<file path="config.mk">
export PLATFORM = ihp-sg13g2
export DESIGN_NAME = sync_fifo
export DESIGN_NICKNAME = d
export VERILOG_FILES = /design/src/rtl/sync_fifo.sv
export SDC_FILE = /design/constraint.sdc
export NUM_CORES = 1
export LEC_CHECK = 0
export ABC_AREA = 0
export ABC_CLOCK_PERIOD_IN_PS = 1700
export BUFFER_PORTS_ARGS = -buffer_cell sg13g2_buf_2
export CORE_AREA = 18 18 249 252
export CTS_CLUSTER_SIZE = 5
export DETAILED_ROUTE_END_ITERATION = 6
export DIE_AREA = 0 0 267 270
export PLACE_DENSITY_LB_ADDON = 0.2
export SLEW_MARGIN = 30
export SYNTH_ARGS = -nofsm -noshare
export SYNTH_HDL_FRONTEND = slang
export SYNTH_SLANG_ARGS = --single-unit
export TNS_END_PERCENT = 50
</file>
<file path="constraint.sdc">
create_clock -name clk -period 1.7 [get_ports clk]
set_clock_uncertainty 0.1 [all_clocks]
set_input_delay 0.17 -clock clk [delete_from_list [all_inputs] [get_ports clk]]
set_output_delay 0.17 -clock clk [all_outputs]
set_load 0.01 [all_outputs]
</file>
<file path="src/rtl/sync_fifo.sv">
// Single-clock FIFO with show-ahead or registered read, almost-full/empty
// thresholds and live fill level. Define SYNC_FIFO_ERR_EN for sticky Overflow/Underflow.
module sync_fifo #(
  parameter int DataWidth      = 8,
  parameter int FifoDepth      = 32,
  parameter bit ShowAhead      = 1'b1,
  parameter int AlmostFullThr  = FifoDepth - 4,
  parameter int AlmostEmptyThr = 4
) (
  input  logic                             clk,
  input  logic                             rst,
  input  logic                             Push,
  input  logic [DataWidth-1:0]             DataIn,
  output logic                             FifoFull,
  output logic                             AlmostFull,
  input  logic                             Deq,
  output logic                             DataValid,
  output logic [DataWidth-1:0]             DataOut,
  output logic                             FifoEmpty,
  output logic                             AlmostEmpty,
  output logic [$clog2(FifoDepth+1)-1:0]   Level,
  output logic                             Overflow,
  output logic                             Underflow
);

  localparam int AW = $clog2(FifoDepth);
  localparam int LW = $clog2(FifoDepth + 1);
  localparam logic [AW:0] DepthC = FifoDepth[AW:0];
  localparam logic [AW:0] AfThrC = AlmostFullThr[AW:0];
  localparam logic [AW:0] AeThrC = AlmostEmptyThr[AW:0];

  logic [DataWidth-1:0] r_mem [FifoDepth];
  logic [AW:0]          r_wr_ptr;
  logic [AW:0]          r_rd_ptr;
  logic [AW:0]          w_level;
  logic                 w_full;
  logic                 w_empty;
  logic                 w_push_acc;
  logic                 w_pop_acc;
  logic [DataWidth-1:0] w_head;

  // Extra pointer MSB distinguishes full from empty; the subtraction wraps naturally.
  assign w_level    = r_wr_ptr - r_rd_ptr;
  assign w_full     = (w_level == DepthC);
  assign w_empty    = (w_level == '0);
  assign w_push_acc = Push && !w_full;
  assign w_pop_acc  = Deq && !w_empty;
  assign w_head     = r_mem[r_rd_ptr[AW-1:0]];

  assign Level       = LW'(w_level);
  assign FifoFull    = w_full;
  assign FifoEmpty   = w_empty;
  assign AlmostFull  = (w_level >= AfThrC);
  assign AlmostEmpty = (w_level <= AeThrC);

  always_ff @(posedge clk) begin
    if (w_push_acc) r_mem[r_wr_ptr[AW-1:0]] <= DataIn;
  end

  always_ff @(posedge clk or posedge rst) begin
    if (rst) begin
      r_wr_ptr <= '0;
      r_rd_ptr <= '0;
    end else begin
      if (w_push_acc) r_wr_ptr <= r_wr_ptr + 1'b1;
      if (w_pop_acc)  r_rd_ptr <= r_rd_ptr + 1'b1;
    end
  end

  generate
    if (ShowAhead) begin : g_show_ahead
      assign DataOut   = w_head;
      assign DataValid = !w_empty;
    end else begin : g_reg_read
      logic [DataWidth-1:0] r_data_p1;
      logic                 r_vld_p1;

      // p1: popped word registered for the cycle after the accepting edge
      always_ff @(posedge clk or posedge rst) begin
        if (rst) begin
          r_vld_p1  <= 1'b0;
          r_data_p1 <= '0;
        end else begin
          r_vld_p1 <= w_pop_acc;
          if (w_pop_acc) r_data_p1 <= w_head;
        end
      end

      assign DataOut   = r_data_p1;
      assign DataValid = r_vld_p1;
    end
  endgenerate

`ifdef SYNC_FIFO_ERR_EN
  logic r_ovf;
  logic r_udf;

  always_ff @(posedge clk or posedge rst) begin
    if (rst) begin
      r_ovf <= 1'b0;
      r_udf <= 1'b0;
    end else begin
      if (Push && w_full) r_ovf <= 1'b1;
      if (Deq && w_empty) r_udf <= 1'b1;
    end
  end

  assign Overflow  = r_ovf;
  assign Underflow = r_udf;
`else
  assign Overflow  = 1'b0;
  assign Underflow = 1'b0;
`endif

endmodule

</file>
==> metrics, run 1 <==
r2r startpoint r_rd_ptr[0]; fin. max-slew vios 0; clk buf depth 3; CP Launch Type flip-flop; # IOs 33; multi-input logic area ~0.0091 mm^2; Pre-Repair DR Iteration Count 4; PortBufs 30; final hold vios 0; CP Capture Type output port; CP bufs+invs 6; Finished Layout Cells approximately 1300; Yosys top cell by area dfrbpq_1; Critical Path AT around 1.7 ns; hold path depth 2; most common cell in the netlist dfrbpq_1; Clk pwr share 0.253; clk root buf buf_8; max-fanout violation count 0; CP max-delay cell dfrbpq_2; DP Area 0.02608 mm^2; total number of vias 7427; final worst slack -0.2328 ns; Synth Register Bits 268; Worst-path clk slew roughly 0.020 ns; Area growth, synth to finish 25.06%; Synth area leaders dfrbpq_1 56%, mux2_1 20%, mux4_1 13%; Avg Cell Area, Syn around 28 um^2; DRT iter0 DRCs between 200 and 300; Die Wd 267 um; # diodes 0; Pwr per Cell Area between 900 and 1000 mW/mm^2; sw power ~6.4 mW; part of the power in registers 0.452; RSZ-0062 raised after global routing yes; total CTS buffers 63; Metal4 Wirelength approximately 370 um; placed cell count 1174; half-perimeter wire length after placement 30680 um; Total GRT Usage 0.07899; Internal Power between 20 and 25 mW; Vias/cell about 6; CTS tree done; top post-synthesis cells by count 268 x dfrbpq_1, 264 x mux2_1, 80 x mux4_1; H-tree levels 3; delay-heaviest family, CP simple AND/OR/NAND/NOR gates; Synth Warn # 1; grt total ovfl 0; most used flip-flop cell after synthesis dfrbpq_1; fillers ~2600; design area 0.02954 mm^2; initial core utilization 0.4446; hold slack about 0.026 ns; drt drc 0; cell count after synthesis between 800 and 900; LEAKAGE around 1700 nW; fin crit share 1.137; WL Metal3 between 20000 and 25000 um; Post-Place Worst Slack -0.1441 ns; CP dominant cell by count buf_2; fraction of layout instances using a drive strength above 1 0.1522; initial antenna violation count 0; Mapped Area 0.02362 mm^2; Slew headroom 0.8829; wire length on Metal2 between 20000 and 25000 um; post-route ant nets 0; Core ar. ~0.053 mm^2; Seq/Total Area, Yosys 0.5559; max cap viols 0; Worst R2R End r_mem[31][6]; Clk Latency, worst-skew pair about 0.33 ns; fin crit period ~1.9 ns; GPL Wtd Cong ~0.47; die area approximately 0.072 mm^2; WP data required roughly 1.4 ns; kind of critical path reg2out; Max FO, Critical Path 6; Hold EP r_mem[15][0]; vias in the first global route 8233; post-layout net count between 1000 and 1500; Well Taps 0; Setup violations, final roughly 280; first-pass GRT wire length 64280 um; Die H between 200 and 300 um; R2R setup slack -0.23 ns; HP Start DataIn[0]; Worst Reg-to-Reg Cells 13; CP max stage delay between 0.15 and 0.2 ns; worst slew pin tran 0.2936 ns; count of cell types in the netlist 33; Worst Hold Class in2reg; top cell type's share of synthesized area 0.5559; pin count of the biggest net entering global routing 9; cells along the critical path nor2b_2 > a221oi_1 > buf_2 > buf_2 > nor2_2 > nor4_2 > nor4_2 > buf_2 > or2_2 > buf_8 > inv_4 > buf_8; VDD IR max 0.01291 V; Row Count 61; failing checks setup timing; register area 0.01313 mm^2; Net Sw Frac 0.2210; Design Power between 20 and 30 mW; post-DR wirelength/cell about 34 um; final WL between 40000 and 50000 um; clk sinks around 270; status complete, but fails checks; combinational power share 0.295; Max Freq ~520 MHz
==> logic make-up after synthesis <==
family                 count (synthesis)  share of synthesized area
multiplexers                         344                     0.3319
AND/OR/NAND/NOR                       90                    0.03657
AO/OA/AOI/OAI                          8                   0.003379
buffers and inverters                113                    0.05877
other                                  2                  0.0006146
flip-flops                           268                     0.5559
XOR/XNOR                              21                    0.01291
==> state kept, by name (all words and copies together), names as in the netlist <==
| signal | flops |
|---|---|
| r_mem | 256 |
| r_rd_ptr | 6 |
| r_wr_ptr | 6 |
==> layout by cell type (no fill, tap or decap), drive strengths merged <==
master and instances:
buf 254, mux4 80, nand2 6, a21oi 1, or2 2, or4 1, o21ai 5, nand4 6
tiehi 256, dfrbpq 268, nor2 8, and4 4, nand3 31, and3 2, tielo 2, dlygate4sd3 4
nor3 5, a22oi 1, nor2b 10, nand2b 6, and2 5, inv 8, xnor2 17, a221oi 1
mux2 264, nor4 4, xor2 4
==> power by group through the flow <==
stage | combinational (mW) | sequential, mW | clock, mW
after global placement | 7.92 | 13.2 | 0
final | 8.58 | 13.1 | 7.34
after detailed placement | 7.97 | 13.2 | 0
after global routing | 9.19 | 13.4 | 7.65
after CTS | 8.46 | 13.2 | 7.38
after floorplan | 6.11 | 12.8 | 0
==> how the worst max path moves through the flow <==
stage                   endpoint   startpoint  slack (ns)  cells after the start
finish                 FifoEmpty  r_rd_ptr[0]       -0.23                     12
global placement      DataOut[4]  r_rd_ptr[0]       -0.15                      7
detailed placement    DataOut[4]  r_rd_ptr[0]       -0.14                      7
CTS                   DataOut[4]  r_rd_ptr[0]       -0.25                      7
global route           FifoEmpty  r_rd_ptr[0]       -0.33                     12
floorplan           r_mem[23][0]  r_rd_ptr[0]       -0.08                     13
==> worst reg2reg max path, stage by stage, from the launching register on <==
cell,delay (ns)
dfrbpq_2,0.18
nor2b_2,0.08
a221oi_1,0.15
buf_2,0.14
o21ai_1,0.09
and4_1,0.11
nor4_2,0.18
nand2b_2,0.13
buf_2,0.12
buf_8,0.09
buf_2,0.08
nand3_1,0.08
buf_2,0.12
mux2_1,0.16
==> routing by layer <==
layer	global-route usage	part of all wire
Metal5	0	0
Metal4	0	0.0086
Metal3	0.1379	0.49
Metal2	0.1825	0.50
==> timing repair <==
item	in CTS	in global routing
hold buffers	4	0
pin swaps	7	8
gates resized for setup	61	24
endpoints found under the hold margin	10	0
endpoints found under the setup margin	264	284
setup buffers	10	1
==> cell type report <==
| type | instances | share of cell area |
|---|---|---|
| clock buffer | 65 | 0.09319 |
| clock inverter | 1 | 0.0002457 |
| inverter | 7 | 0.001904 |
| multi-input combinational | 463 | 0.3087 |
| sequential | 268 | 0.4446 |
| tie | 258 | 0.06339 |
| timing repair buffer | 193 | 0.08797 |
==> through the flow <==
step                      TNS [ns]  utilization
after floorplan             -14.42            -
after global placement      -5.510       0.4910
after detailed placement    -12.04       0.4910
after CTS                   -44.08       0.5527
after global routing        -68.60       0.5560
final                       -45.53       0.5560
Note: power is estimated with default switching activity, not from simulation.
==> inputs of run 2 (changes only) <==
--- a/config.mk
+++ b/config.mk
@@ -8,11 +8,12 @@
 export ABC_AREA = 0
 export ABC_CLOCK_PERIOD_IN_PS = 1700
 export BUFFER_PORTS_ARGS = -buffer_cell sg13g2_buf_2
-export CORE_AREA = 18 18 249 252
+export CORE_AREA = 18 18 315 200
 export CTS_CLUSTER_SIZE = 5
 export DETAILED_ROUTE_END_ITERATION = 6
-export DIE_AREA = 0 0 267 270
-export PLACE_DENSITY_LB_ADDON = 0.2
+export DIE_AREA = 0 0 333 218
+export PLACE_DENSITY = 0.71
+export REMOVE_ABC_BUFFERS = 1
 export SLEW_MARGIN = 30
 export SYNTH_ARGS = -nofsm -noshare
 export SYNTH_HDL_FRONTEND = slang
==> run 2 against run 1 <==
  * Core utilization grew 1.7 points
  * The flow still finishes with violations (setup timing)
  * Critical path type is now reg2reg
  * Largest power group unchanged
  * Global-route usage is essentially flat
  * Via count grew 2.5%
==> metrics, run 2 (same netlist as run 1, synthesis figures left out) <==
Area growth, synth to finish 27.87%; grt total ovfl 0 (unchanged); max-fanout violation count 0 (unchanged); Vias/cell 5.915 (about the same); Die Wd 333 um (+25%); Clk Latency, worst-skew pair 0.28 ns (-0.05 ns); pin count of the biggest net entering global routing 9 (unchanged); post-route ant nets 0 (unchanged); status complete, but fails checks; register area 0.01313 mm^2 (about the same); Pre-Repair DR Iteration Count 4 (unchanged); fin. max-slew vios 0 (unchanged); final WL 43570 um (+1.7%); Net Sw Frac 0.2249 (+0.003948); # diodes 0 (unchanged); fin crit share 1.248 (+0.1114); Worst-path clk slew 0.02 ns (about the same); kind of critical path reg2reg; post-layout net count 1298 (+2.5%); final hold vios 0 (unchanged); Max Freq 471.2 MHz (-8.9%); Core ar. 0.05270 mm^2 (-0.80%); GPL Wtd Cong 0.4646 (-1.1%); multi-input logic area 0.009123 mm^2 (about the same); clk buf depth 3 (unchanged); DRT iter0 DRCs 360 (+39%); Setup violations, final 284 (+1.8%); hold slack 0.05915 ns (+0.03350 ns); Post-Place Worst Slack -0.3508 ns (-0.2067 ns); RSZ-0062 raised after global routing yes; Total GRT Usage 0.07896 (about the same); worst slew pin tran 0.3202 ns (+0.02660 ns); clk root buf buf_16; first-pass GRT wire length 65830 um (+2.4%); Pwr per Cell Area 999.0 mW/mm^2 (+1.6%); CTS tree done; grt Metal2 use 0.1570 (-0.02545); Clk pwr share 0.259 (+0.006); clk sinks 268 (unchanged); # IOs 33 (unchanged); initial antenna violation count 0 (unchanged); Internal Power 23.38 mW (+3.3%); commonest non-fill, non-tap cell in the layout dfrbpq_1; drt drc 0 (unchanged); Slew headroom 0.8723 (-0.01061); Well Taps 0 (unchanged); LEAKAGE 1686 nW (-2.3%); Critical Path AT 2.17 ns (+0.51 ns); sw power 6.787 mW (+5.7%); PortBufs 30 (unchanged); fin crit period 2.122 ns (+0.1894 ns); part of the power in registers 0.437 (-0.015); combinational power share 0.304 (+0.009); CP Launch Type flip-flop; setup TNS -85.71 ns (-40.17 ns); Worst Hold Class in2reg; WP data required 1.75 ns (+0.32 ns); H-tree levels 3 (unchanged); Max FO, Critical Path 7 (+1); vias in the first global route 8616 (+4.7%); failing checks setup timing; CP Capture Type flip-flop; Metal4 Usage GRT 0.0001179 (+0.0001179); Die H 218 um (-19%); fraction of layout instances using a drive strength above 1 0.1585 (+0.006317); most frequent cells in the layout 267 x dfrbpq_1, 264 x mux2_1, 256 x tiehi; initial core utilization 0.4482 (+0.003582); VDD IR max 0.01618 V (+25%); Row Count 47 (-23%); Metal3 Track Usage GR 0.1575 (+0.01966); half-perimeter wire length after placement 31630 um (+3.1%); total number of vias 7613 (+2.5%); die area 0.07259 mm^2 (+0.70%); post-DR wirelength/cell 33.85 um (-0.85%); total CTS buffers 63 (unchanged); busiest layer in global routing Metal3; final worst slack -0.4222 ns (-0.1894 ns); max cap viols 0 (unchanged); number of flip-flops in the largest register 256 (unchanged); fillers 2489 (-4.9%)
[run 2: changes by cell type in the layout (fill, tap and decap cells not counted), moves of 5 or more]
cell    before  now
buf_16      61   79
buf_8       59   40
buf_2       49   54
buf_1       76   97
buf_4        9   17
[run 2: critical path, cell delays in order (launching register included)]
cell	delay [ns]
dfrbpq_2	0.18
nor2b_2	0.09
buf_1	0.07
a221oi_1	0.15
buf_2	0.13
buf_2	0.09
nor2_2	0.04
xnor2_1	0.12
a22oi_1	0.13
nand2b_2	0.14
buf_8	0.10
buf_4	0.10
buf_16	0.08
nand4_1	0.12
buf_2	0.13
buf_8	0.10
mux2_1	0.14
[run 2: path summary, 6_finish.rpt]
| kind | from | slack (ns) | cells after the start | to |
|---|---|---|---|---|
| worst max-delay path | r_rd_ptr[0] | -0.42 | 16 | r_mem[6][1] |
| worst min-delay path | DataIn[5] | 0.06 | 2 | r_mem[8][5] |
| worst max register to register | r_rd_ptr[0] | -0.42 | 16 | r_mem[6][1] |
| worst min register to register | r_rd_ptr[5] | 0.19 | 1 | r_rd_ptr[5] |
| max in group asynchronous | rst | 1.10 | 3 | r_wr_ptr[4] |
| min in group asynchronous | rst | 0.11 | 2 | r_rd_ptr[4] |
[run 2: area by class of cell]
class                      count  share of cell area
sequential                   268              0.4348
multi-input combinational    463              0.3021
timing repair buffer         225              0.1016
clock buffer                  65             0.09763
tie                          258             0.06200
inverter                       7            0.001682
clock inverter                 1           0.0002403
[run 2: stage by stage]
stage	total power, mW	instance area (um^2)	cells	utilization
floorplan	18.93	24130	996	-
global placement	21.25	26080	1188	0.4949
detailed placement	21.39	26090	1189	0.4950
CTS	30.03	30000	1280	0.5693
global route	31.26	30200	1287	0.5731
finish	30.17	30200	1287	0.5731
[run 2: repair_timing]
| action | 4_1_cts | 5_1_grt |
|---|---|---|
| pin swaps | 6 | 13 |
| hold buffers | 3 | 0 |
| gates resized for setup | 95 | 26 |
| setup endpoints to repair | 282 | 286 |
| endpoints found under the hold margin | 5 | 0 |
| setup buffers | 23 | 12 |
[run 2: power by group through the flow]
stage          Sequential [mW]  Clock (mW)  Combinational, mW
6_report                  13.2        7.81               9.17
2_1_floorplan             13.4           0               5.55
5_1_grt                   13.4        8.09               9.77
3_5_place_dp              13.3           0               8.14
3_3_place_gp              13.2           0               8.04
4_1_cts                   13.2        7.84               8.99
[run 2: layer usage]
layer   part of all wire  vias up  wire [um]
Metal3              0.55       98      23850
Metal4             0.015        4        647
Metal1                 -     4025          -
Metal2              0.44     3486      19060
Metal5           0.00028        -         12
==> inputs of run 3 (changes only) <==
==> constraint.sdc (replaced) <==
create_clock -name clk -period 1.7 [get_ports clk]
set_clock_uncertainty 0.1 [all_clocks]
set_input_delay 0.17 -clock clk [delete_from_list [all_inputs] [get_ports clk]]
set_output_delay 0.17 -clock clk [all_outputs]
set_load 0.05 [all_outputs]
==> run 3 against run 2 <==
  * The flow still finishes with violations (setup timing)
  * Combinational power grew 15%
  * Largest cell class unchanged
  * Via count shrank 2.2%
  * Sequential share of layout area shrank 0.072 points
  * Clock-buffer cell count is the same
  * Sequential cell count is the same
  * Core utilization grew 0.10 points
  * Die area is the same
==> metrics, run 3 (same netlist as run 1, synthesis figures left out) <==
status complete, but fails checks; failing checks setup timing; fin. max-slew vios 0 (unchanged); die area 0.07259 mm^2 (unchanged); max-fanout violation count 0 (unchanged); Total GRT Usage 0.07718 (-0.001780); CP dominant cell by count buf_8; Vias/cell 5.872 (-0.73%); VDD IR max 0.01121 V (-31%); DP Area 0.02586 mm^2 (-0.86%); Max Freq 494.1 MHz (+4.8%); post-route ant nets 0 (unchanged); Design Power 31.44 mW (+4.2%); initial core utilization 0.4482 (unchanged); hold slack 0.06982 ns (+0.01067 ns); cells along the critical path buf_1 > xor2_1 > nand2b_1 > nor4_1 > a22oi_1 > nand2b_2 > buf_8 > buf_8 > buf_8 > nand3_1 > buf_8 > mux2_1; Slew headroom 0.8620 (-0.01029); GPL Wtd Cong 0.4633 (-0.28%); fraction of layout instances using a drive strength above 1 0.1617 (+0.003164); Area growth, synth to finish 28.10%; Die H 218 um (unchanged); DRT iter0 DRCs 298 (-17%); Well Taps 0 (unchanged); CP Launch Type flip-flop; CP Capture Type flip-flop; LEAKAGE 1686 nW (about the same); fin crit period 2.024 ns (-0.09816 ns); clk root buf buf_16; worst slew pin tran 0.3460 ns (+0.02579 ns); half-perimeter wire length after placement 31230 um (-1.3%); pin count of the biggest net entering global routing 9 (unchanged); design area 0.03026 mm^2 (+0.18%); final WL 42960 um (-1.4%); CTS tree done; fin crit share 1.191 (-0.05774); H-tree levels 3 (unchanged); setup TNS -77.12 ns (+8.588 ns); CP bufs+invs 5 (-3); placed cell count 1178 (-0.93%); Finished Layout Cells 1268 (-1.5%); initial antenna violation count 0 (unchanged); # diodes 0 (unchanged); Critical Path AT 2.08 ns (-0.09 ns); PortBufs 30 (unchanged); clk buf depth 3 (unchanged); max cap viols 0 (unchanged); total CTS buffers 63 (unchanged); RSZ-0062 raised after global routing yes; commonest non-fill, non-tap cell in the layout dfrbpq_1; Row Count 47 (unchanged); WP data required 1.75 ns (about the same); Pwr per Cell Area 1039 mW/mm^2 (+4.0%); Core ar. 0.05270 mm^2 (unchanged); post-DR wirelength/cell 33.88 um (about the same); kind of critical path reg2reg; first-pass GRT wire length 63810 um (-3.1%); Setup violations, final 284 (unchanged); final worst slack -0.3241 ns (+0.09816 ns); Clk Latency, worst-skew pair 0.27 ns (about the same); Worst-path clk slew 0.02 ns (about the same); Die Wd 333 um (unchanged); most frequent cells in the layout 266 x dfrbpq_1, 263 x mux2_1, 256 x tiehi; Post-Place Worst Slack -0.2756 ns (+0.07519 ns); clk sinks 268 (unchanged); final hold vios 0 (unchanged); Pre-Repair DR Iteration Count 4 (unchanged); CP max-delay cell dfrbpq_1; vias in the first global route 8413 (-2.4%); Max FO, Critical Path 8 (+1); delay-heaviest family, CP simple AND/OR/NAND/NOR gates; drt drc 0 (unchanged); # IOs 33 (unchanged); Worst Hold Class in2reg; number of flip-flops in the largest register 256 (unchanged); grt total ovfl 0 (unchanged); CP max stage delay 0.19 ns (about the same); total number of vias 7446 (-2.2%); post-layout net count 1279 (-1.5%); Core Util, Final 0.5741 (+0.001032)
[run 3: changes by cell type in the layout (fill, tap and decap cells not counted), sizes merged]
cell / delta
buf: -19
[run 3: cell type report]
type | count | area (um^2)
clock buffer | 65 | 2948
tie | 258 | 1872
multi-input combinational | 463 | 9132
timing repair buffer | 206 | 3110
clock inverter | 1 | 7.258
sequential | 268 | 13130
inverter | 7 | 52.62
fill | 2475 | 22450
[run 3: what timing repair did]
item                       in CTS  in global routing
setup endpoints to repair     283                285
setup buffers                  18                  3
hold buffers                    3                  0
gates resized for setup       159                 10
pin swaps                      11                  8
hold endpoints to repair        5                  0
[run 3: power by group]
part	switching (mW)	internal (mW)
logic	4.34	6.12
registers	0.951	12.2
clock network	2.25	5.54
[run 3: path summary, 6_finish.rpt]
path	startpoint	endpoint	slack, ns	cells after the start
setup / recovery	r_wr_ptr[0]	r_mem[10][3]	-0.32	12
hold / removal	DataIn[4]	r_mem[1][4]	0.07	2
setup reg to reg	r_wr_ptr[0]	r_mem[10][3]	-0.32	12
hold reg to reg	r_rd_ptr[5]	r_rd_ptr[5]	0.18	1
max in group asynchronous	rst	r_rd_ptr[1]	1.09	3
min in group asynchronous	rst	r_rd_ptr[5]	0.11	2
[run 3: routing by layer]
metal | vias up | track usage | wire [um]
Metal1 | 3972 | - | -
Metal2 | 3434 | 0.1488 | 18720
Metal3 | 40 | 0.1578 | 24070
Metal4 | 0 | 0 | 174
Metal5 | - | 0 | 0
